[src/rtl/motor_pwm_ctrl.sv]
// motor_pwm_ctrl: NUM_CH identical H-bridge channels sharing one PWM timebase.
// Each channel ramps its duty toward the commanded target once per PWM period.
// It ramps down to zero and inserts dead-time before any reversal.
// It drives both bridge inputs high for active braking.
module motor_pwm_ctrl #(
    parameter int NUM_CH    = 2,
    parameter int PWM_W     = 8,
    parameter int PRESCALE  = 4,
    parameter int RAMP_STEP = 8,
    parameter int DEADTIME  = 16,
    localparam int CH_W     = (NUM_CH > 1) ? $clog2(NUM_CH) : 1
) (
    input  logic              clock,
    input  logic              reset,
    input  logic              cmd_valid,
    output logic              cmd_ready,
    input  logic [CH_W-1:0]   cmd_ch,
    input  logic [PWM_W-1:0]  cmd_duty,
    input  logic              cmd_dir,
    input  logic              cmd_brake,
    output logic              cmd_err,
    output logic [NUM_CH-1:0] pwm,
    output logic [NUM_CH-1:0] fwd,
    output logic [NUM_CH-1:0] bwd,
    output logic [NUM_CH-1:0] at_target
);

    localparam int PS_W = (PRESCALE > 1) ? $clog2(PRESCALE) : 1;
    localparam int DT_W = (DEADTIME > 1) ? $clog2(DEADTIME) : 1;
    localparam logic [PWM_W-1:0] STEP      = PWM_W'(RAMP_STEP);
    localparam logic [DT_W-1:0]  DEAD_LOAD = DT_W'(DEADTIME - 1);

    typedef enum logic [1:0] {COAST, RUN, DEAD, BRAKE} state_t;

    // Shared timebase
    logic [PS_W-1:0]  presc;
    logic [PWM_W-1:0] cnt;
    logic             tick;
    logic             pb;

    // Command decode
    logic              accept;
    logic              ch_ok;
    logic [NUM_CH-1:0] hit;

    // Per-channel state
    state_t            state_q    [NUM_CH];
    state_t            state_d    [NUM_CH];
    logic [PWM_W-1:0]  duty_q     [NUM_CH];
    logic [PWM_W-1:0]  duty_d     [NUM_CH];
    logic [PWM_W-1:0]  tgt_duty_q [NUM_CH];
    logic [DT_W-1:0]   dead_q     [NUM_CH];
    logic [DT_W-1:0]   dead_d     [NUM_CH];
    logic [NUM_CH-1:0] dir_q;
    logic [NUM_CH-1:0] dir_d;
    logic [NUM_CH-1:0] tgt_dir_q;
    logic [NUM_CH-1:0] brk_req_q;
    logic [NUM_CH-1:0] go_req_q;
    logic [NUM_CH-1:0] pwm_raw;

    assign tick   = (presc == PS_W'(PRESCALE - 1));
    assign pb     = tick && (cnt == {PWM_W{1'b1}});
    assign accept = cmd_valid && cmd_ready;
    assign ch_ok  = (int'(cmd_ch) < NUM_CH);

    // One ramp step toward goal, clamped so it never overshoots.
    function automatic logic [PWM_W-1:0] ramp(input logic [PWM_W-1:0] cur,
                                              input logic [PWM_W-1:0] goal);
        if (cur < goal) begin
            if ((goal - cur) > STEP) return cur + STEP;
            return goal;
        end
        if ((cur - goal) > STEP) return cur - STEP;
        return goal;
    endfunction

    // One-hot selection of the channel addressed by an accepted, in-range command.
    always_comb begin
        hit = '0;
        for (int i = 0; i < NUM_CH; i++) begin
            hit[i] = accept && ch_ok && (int'(cmd_ch) == i);
        end
    end

    // Prescaler, PWM counter and command handshake flags.
    always_ff @(posedge clock) begin
        if (reset) begin
            presc     <= '0;
            cnt       <= '0;
            cmd_ready <= 1'b0;
            cmd_err   <= 1'b0;
        end else begin
            presc     <= tick ? '0 : presc + 1'b1;
            if (tick) cnt <= cnt + 1'b1;
            cmd_ready <= 1'b1;
            cmd_err   <= accept && !ch_ok;
        end
    end

    // Next-state logic per channel: brake request overrides everything.
    always_comb begin
        for (int i = 0; i < NUM_CH; i++) begin
            // NOTE: every output of this block gets a default first; a branch that
            // skipped one would otherwise infer a latch.
            state_d[i] = state_q[i];
            duty_d[i]  = duty_q[i];
            dir_d[i]   = dir_q[i];
            dead_d[i]  = dead_q[i];
            if (brk_req_q[i]) begin
                state_d[i] = BRAKE;
                duty_d[i]  = '0;
            end else begin
                case (state_q[i])
                    COAST: if (tgt_duty_q[i] != '0) begin
                        state_d[i] = RUN;
                        dir_d[i]   = tgt_dir_q[i];
                        duty_d[i]  = '0;
                    end
                    BRAKE: if (go_req_q[i]) begin
                        state_d[i] = DEAD;
                        dead_d[i]  = DEAD_LOAD;
                    end
                    DEAD: if (dead_q[i] == '0) begin
                        dir_d[i]   = tgt_dir_q[i];
                        state_d[i] = (tgt_duty_q[i] != '0) ? RUN : COAST;
                    end else begin
                        dead_d[i]  = dead_q[i] - 1'b1;
                    end
                    RUN: if (pb) begin
                        if (tgt_dir_q[i] != dir_q[i]) begin
                            // Reversal pending: ramp to zero, then open the bridge.
                            if (duty_q[i] == '0) begin
                                state_d[i] = DEAD;
                                dead_d[i]  = DEAD_LOAD;
                            end else begin
                                duty_d[i]  = ramp(duty_q[i], {PWM_W{1'b0}});
                            end
                        end else if (duty_q[i] == '0 && tgt_duty_q[i] == '0) begin
                            state_d[i] = COAST;
                        end else begin
                            duty_d[i]  = ramp(duty_q[i], tgt_duty_q[i]);
                        end
                    end
                    default: ;
                endcase
            end
        end
    end

    // Channel registers: state, duty, direction, targets, dead counter, request flags.
    always_ff @(posedge clock) begin
        if (reset) begin
            // NOTE: these per-channel arrays are a handful of flops, not RAM, so they
            // take an explicit reset like any other register.
            for (int i = 0; i < NUM_CH; i++) begin
                state_q[i]    <= COAST;
                duty_q[i]     <= '0;
                tgt_duty_q[i] <= '0;
                dead_q[i]     <= '0;
            end
            dir_q     <= '0;
            tgt_dir_q <= '0;
            brk_req_q <= '0;
            go_req_q  <= '0;
            pwm_raw   <= '0;
        end else begin
            // NOTE: non-blocking assignments make every register see pre-edge values,
            // so a same-cycle command cannot disturb the ramp step it coincides with.
            for (int i = 0; i < NUM_CH; i++) begin
                state_q[i] <= state_d[i];
                duty_q[i]  <= duty_d[i];
                dead_q[i]  <= dead_d[i];
                pwm_raw[i] <= (duty_q[i] > cnt);
                brk_req_q[i] <= hit[i] && cmd_brake;
                go_req_q[i]  <= hit[i] && !cmd_brake;
                if (hit[i] && !cmd_brake) begin
                    tgt_duty_q[i] <= cmd_duty;
                    tgt_dir_q[i]  <= cmd_dir;
                end
            end
            dir_q <= dir_d;
        end
    end

    // Bridge and status outputs decoded from the registered channel state.
    always_comb begin
        pwm       = '0;
        fwd       = '0;
        bwd       = '0;
        at_target = '0;
        for (int i = 0; i < NUM_CH; i++) begin
            pwm[i]       = pwm_raw[i] && (state_q[i] == RUN);
            fwd[i]       = (state_q[i] == RUN && !dir_q[i]) || (state_q[i] == BRAKE);
            bwd[i]       = (state_q[i] == RUN &&  dir_q[i]) || (state_q[i] == BRAKE);
            at_target[i] = (duty_q[i] == tgt_duty_q[i]) &&
                           (state_q[i] == RUN || state_q[i] == COAST);
        end
    end

endmodule

[config.mk]
export PLATFORM = asap7
export DESIGN_NAME = motor_pwm_ctrl
export DESIGN_NICKNAME = d
export VERILOG_FILES = /design/src/rtl/motor_pwm_ctrl.sv
export SDC_FILE = /design/constraint.sdc
export NUM_CORES = 1
export LEC_CHECK = 0
export BUFFER_PORTS_ARGS = -buffer_cell BUFx3_ASAP7_75t_R
export CORE_MARGIN = 1.5
export CORE_UTILIZATION = 51
export CORNER = TC
export CTS_BUF_LIST = BUFx4_ASAP7_75t_R BUFx8_ASAP7_75t_R BUFx16f_ASAP7_75t_R
export CTS_CLUSTER_DIAMETER = 50
export CTS_CLUSTER_SIZE = 10
export DETAILED_ROUTE_END_ITERATION = 12
export PLACE_DENSITY = 0.7
export SETUP_SLACK_MARGIN = 40.0
export SLEW_MARGIN = 20
export SYNTH_ARGS = -nofsm -noshare
export SYNTH_HDL_FRONTEND = slang
export SYNTH_SLANG_ARGS = --single-unit
[constraint.sdc]
# times in ps, capacitances in fF
create_clock -name clock -period 1270 [get_ports clock]
set_input_delay 127 -clock clock [delete_from_list [all_inputs] [get_ports clock]]
set_output_delay 127 -clock clock [all_outputs]
set_load 0.5 [all_outputs]
==> run metrics, run 1 <==
Critical Path End Type=flip-flop; drt first-iter violations=144; RSZ-0062 raised after global routing=false; syn nets=668; H-tree levels=3; length of the first detailed-routing pass in iterations=3; post-synth top area share=0.240; core box area=151 sq um; register area share after synthesis=0.240; Root Buffer=BUFx4; Die Y=15.4 um; final WL=1670 um; per-cell routed wire length=2.22 um; Crit Path Class=flip-flop to flip-flop; cell family with most CP delay=simple AND/OR/NAND/NOR gates; Clock Path Buffers=2; Layout Nets=673; RD Place Congestion=0.588; fin crit share=0.376; area grow syn2layout=5.90%; VDD IR max=0.945 mV; IO Port Bufs=22; most used flip-flop cell after synthesis=DFFHQNx1; Max-Cap Viols=0; Clock Skew=4.55 ps; vias in the first global route=5534; DRC=0; Antenna Violating Nets Remaining=0; Pwr Density=3160 mW/mm^2; # diodes=0; cell leakage power=82.9 nW; cell-by-cell trace of the critical path=XNOR2x2 -> AND2x2 -> AO32x1 -> XNOR2x2 -> AO21x1 -> OR5x1 -> AND2x2 -> OR3x1 -> OR3x1 -> AOI21x1; Clock Latency Late Sink=64 ps; Final setup viols=0; via count=6037; vias per cell=8.01; Die ar.=238 sq um; # Post-CTS Setup Buffers=0; FF+latch count, synth=65; largest net degree at the start of global routing=29; commonest non-fill, non-tap cells in the layout=INVx1 (67), DFFHQNx1 (65), AND3x1 (54); DP HPWL=1290 um; clock slew at reported path FFs=26 ps; Hold Slack=65.1 ps; Buf+Inv Stages, Crit Path=0; share of layout cells above drive strength 1=0.351; Site Rows=45; CP Launch Type=flip-flop; commonest non-fill, non-tap cell in the layout=INVx1; clk sink count=65; number of gates resized after CTS=0; post-synthesis cell count=654; Slew headroom=0.433; GRT overflow=0; Period minus WS final=478 ps; Warnings, synthesis=1; CTS tree=done; mapped cell area=78.8 sq um; io pins=24; Worst Path Arrival=527 ps; FMAX=2090 MHz; gr usage total=0.0841; CP required=1320 ps; global-route wire length before repair=2690 um; average cell area after synthesis=0.121 sq um; CTS buffer count=9; Hold Crit Class=flip-flop to flip-flop; status=complete, no violations; Final Hold Fails=0; most area-consuming cells after synthesis=DFFHQNx1 (24%), XNOR2x2 (6.9%), AND3x1 (6.0%), AO21x1 (5.8%), AND2x2 (4.4%); Hold Buf Count CTS=0; critical path peak fanout=15; initial core utilization=0.522; max incr delay on CP=106 ps; largest area contributor in the netlist=DFFHQNx1; Setup TNS=0 ps; Async S/R FF share, synth=0; Slew Viols, Final=0; Worst path slowest cell=DFFHQNx1; synth unique cells=41; Least-Margin Pin Slew=182 ps; Die X=15.4 um
[registers in the layout, indices dropped and copies added (netlist names)]
name,cells
go_req_q,2
presc,2
dir_q,2
state_q,4
cmd_ready,1
duty_q,16
pwm_raw,2
tgt_dir_q,2
brk_req_q,2
tgt_duty_q,16
cnt,8
dead_q,8
[cells by family (layout without fill, tap and decap cells)]
kind of cell | Yosys count | count (layout) | share of synthesized area
buffers and inverters | 96 | 106 | 0.0653
other | 1 | 1 | 0.000555
XOR/XNOR | 52 | 52 | 0.106
flip-flops | 65 | 65 | 0.240
AND/OR/NAND/NOR | 234 | 234 | 0.276
adder cells (fa/ha/maj) | 19 | 19 | 0.0316
AO/OA/AOI/OAI | 187 | 187 | 0.281
[synth_stat cells (all sizes together), types with 14 or more instances]
master,instances
AND2,40
AND3,56
INV,68
BUF,28
AOI21,20
NAND2,39
OA21,26
AND4,14
OAI21,19
MAJ,19
DFFHQN,65
OR3,36
AO21,52
XOR2,18
OA211,28
XNOR2,34
NOR2,14
[path summary, 6_finish.rpt]
kind | from | to | slack [ps] | depth (start not counted)
setup / recovery | duty_q[0][3] | duty_q[0][0] | 792 | 10
hold / removal | brk_req_q[1] | state_q[0][3] | 65 | 1
setup reg to reg | duty_q[0][3] | duty_q[0][0] | 792 | 10
hold reg to reg | brk_req_q[1] | state_q[0][3] | 65 | 1
[report_power, final]
group          switching (W)  internal [W]  leakage, nW
Sequential         0.0000106     0.0000697         14.3
Combinational      0.0000644     0.0000662         65.9
Clock              0.0000268     0.0000256         2.68
Total               0.000102      0.000162         82.9
[per-stage QoR]
step	total power, W	utilization	setup slack [ps]	instances	cell area [sq um]
global route	0.000272	0.553	781	754	83.5
CTS	0.000263	0.553	796	754	83.5
floorplan	0.000197	-	845	654	78.8
finish	0.000264	0.553	792	754	83.5
global placement	0.000211	0.538	806	738	81.2
detailed placement	0.000212	0.538	799	738	81.2
[area by class of cell]
cell class,instances,area (sq um)
Inverter,68,2.99
Multi-Input combinational cell,492,54.7
Clock buffer,11,1.56
Tap cell,90,2.62
Fill cell,829,67.4
Timing Repair Buffer,22,1.92
Sequential cell,65,19.0
Clock inverter,5,0.700
Tie cell,1,0.0437
[layer usage]
metal / track usage / vias to the layer above / wire length, um
M7: 0 / - / 0
M6: 0 / 0 / 0
M5: 0.0182 / 0 / 36
M4: 0.0196 / 31 / 120
M3: 0.180 / 336 / 875
M2: 0.186 / 3323 / 640
M1: - / 2347 / -
(Power assumes the default switching activity.)
==> run 2, diff against run 1 <==
PLACE_DENSITY = 0.73   (was 0.7)
clock period = 405 ps   (was 1270 ps; I/O delays follow)
==> run 2 against run 1 <==
Net effect: clock-buffer cell count stayed put; power grew to 3.4 times the previous value; routed wire length is 6.3% higher; critical endpoint is now duty_q[0][1]; cell area is 14% higher.
==> run metrics, run 2 (same netlist as run 1, synthesis figures left out) <==
Max-Cap Viols=0 (unchanged); RD Place Congestion=0.577 (-2.0%); largest registers=duty_q x16, tgt_duty_q x16; CP Launch Type=flip-flop; Least-Margin Pin Slew=112 ps (-69.9 ps); RSZ-0062 raised after global routing=true; commonest non-fill, non-tap cell in the layout=BUFx3; gr usage total=0.0894 (+0.00531); DRC=0 (unchanged); total power=0.000900 W (+240%); vias per cell=7.50 (-6.3%); Die X=15.4 um (unchanged); clock slew at reported path FFs=24 ps (about the same); global-route wire length before repair=2860 um (+6.2%); io pins=24 (unchanged); CTS buffer count=9 (unchanged); Clock Latency Late Sink=65 ps (about the same); Final setup viols=0 (unchanged); Clock Path Buffers=2 (unchanged); length of the first detailed-routing pass in iterations=4 (+1); IO Port Bufs=22 (unchanged); Critical Path End Type=flip-flop; Pwr Density=9480 mW/mm^2 (+200%); Site Rows=45 (unchanged); H-tree levels=3 (unchanged); Root Buffer=BUFx4; Die Y=15.4 um (unchanged); share of layout cells above drive strength 1=0.476 (+0.125); initial core utilization=0.522 (unchanged); VDD IR max=2.43 mV (+160%); Layout Nets=792 (+18%); drt first-iter violations=144 (unchanged); GRT overflow=0 (unchanged); Period minus WS final=402 ps (-75.4 ps); Slew headroom=0.651 (+0.218); clk sink count=65 (unchanged); status=complete, no violations; cell leakage power=107 nW (+29%); Hold Crit Class=input pin to flip-flop; fin crit share=0.993 (+0.617); Setup TNS=0 ps (unchanged); vias in the first global route=6037 (+9.1%); Antenna Violating Nets Remaining=0 (unchanged); Clock Skew=4.76 ps (+0.211 ps); area grow syn2layout=20.5%; Die ar.=238 sq um (unchanged); DP HPWL=1380 um (+6.7%); Worst Path Arrival=451 ps (-76 ps); # diodes=0 (unchanged); via count=6548 (+8.5%); Final Hold Fails=0 (unchanged); CTS tree=done; commonest non-fill, non-tap cells in the layout=BUFx3 (124), DFFHQNx1 (63), INVx1 (57); Slew Viols, Final=0 (unchanged); r2r setup slk=3 ps (-790 ps); per-cell routed wire length=2.04 um (-8.2%); CP required=454 ps (-866 ps); largest net degree at the start of global routing=17 (-41%); Crit Path Class=flip-flop to flip-flop; Filler Cell Count=768 (-7.4%); FMAX=2490 MHz (+19%); final core occ=0.629 (+0.0761); core box area=151 sq um (unchanged); final WL=1780 um (+6.3%); critical path peak fanout=4 (-11)
run 2: cell types whose count changed in the layout (fill, tap and decap cells not counted), sizes merged:
cell | before | now
BUF | 33 | 152
run 2: worst paths after layout:
| check | cells after the start | endpoint | startpoint |
|---|---|---|---|
| worst min register to register | 1 | state_q[0][3] | brk_req_q[1] |
| worst max-delay path | 10 | duty_q[0][1] | tgt_duty_q[0][3] |
| worst max register to register | 10 | duty_q[0][1] | tgt_duty_q[0][3] |
| worst min-delay path | 3 | tgt_duty_q[0][13] | cmd_duty[5] |
run 2: timing repair:
item                                    in CTS  in global routing
endpoints found under the hold margin        7                  1
endpoints found under the setup margin      25                 29
setup buffers                               20                 22
pin swaps                                   35                 30
hold buffers                                 4                  1
gates resized for setup                     13                 12
run 2: area by class of cell:
| type | instances | area, sq um | area share |
|---|---|---|---|
| tie cells | 1 | 0.0437 | 0.000461 |
| well taps | 90 | 2.62 | 0.0276 |
| flip-flops and latches | 65 | 19.0 | 0.200 |
| inverters | 68 | 3.13 | 0.0330 |
| clock buffers | 11 | 1.34 | 0.0141 |
| multi-input cells | 492 | 55.3 | 0.582 |
| repair buffers | 141 | 13.0 | 0.136 |
| clock inverters | 5 | 0.627 | 0.00660 |
run 2: worst max-delay path, stage by stage (launching register included):
cell and delay, ps:
DFFHQNx1 66, XNOR2x2 47, AND2x2 22, AO32x1 34, XNOR2x2 31, AO21x1 23
OR5x1 52, AND2x4 27, OR3x1 36, OR3x1 33, AOI21x1 14
run 2: stage by stage:
step	cell area, sq um	std cells	hold WS, ps	setup WS, ps
after floorplan	79.2	654	43.3	-10.6
after global placement	88.1	810	65.1	4.06
after detailed placement	88.1	810	64.6	2.12
after CTS	92.5	850	0.958	3.23
after global routing	95.0	873	1.40	-6.44
final	95.0	873	5.18	2.75
run 2: layer usage:
layer	wire (um)	GRT usage
M3	984	0.205
M5	54	0.0259
M2	615	0.182
M7	0	0
M4	123	0.0143
M6	0	0
run 2: power by group:
part	switching, W	internal [W]	total (W)	leakage, nW
Sequential	0.0000214	0.000219	0.000240	14.4
Clock	0.0000789	0.0000668	0.000146	2.18
Combinational	0.000235	0.000279	0.000514	90.3
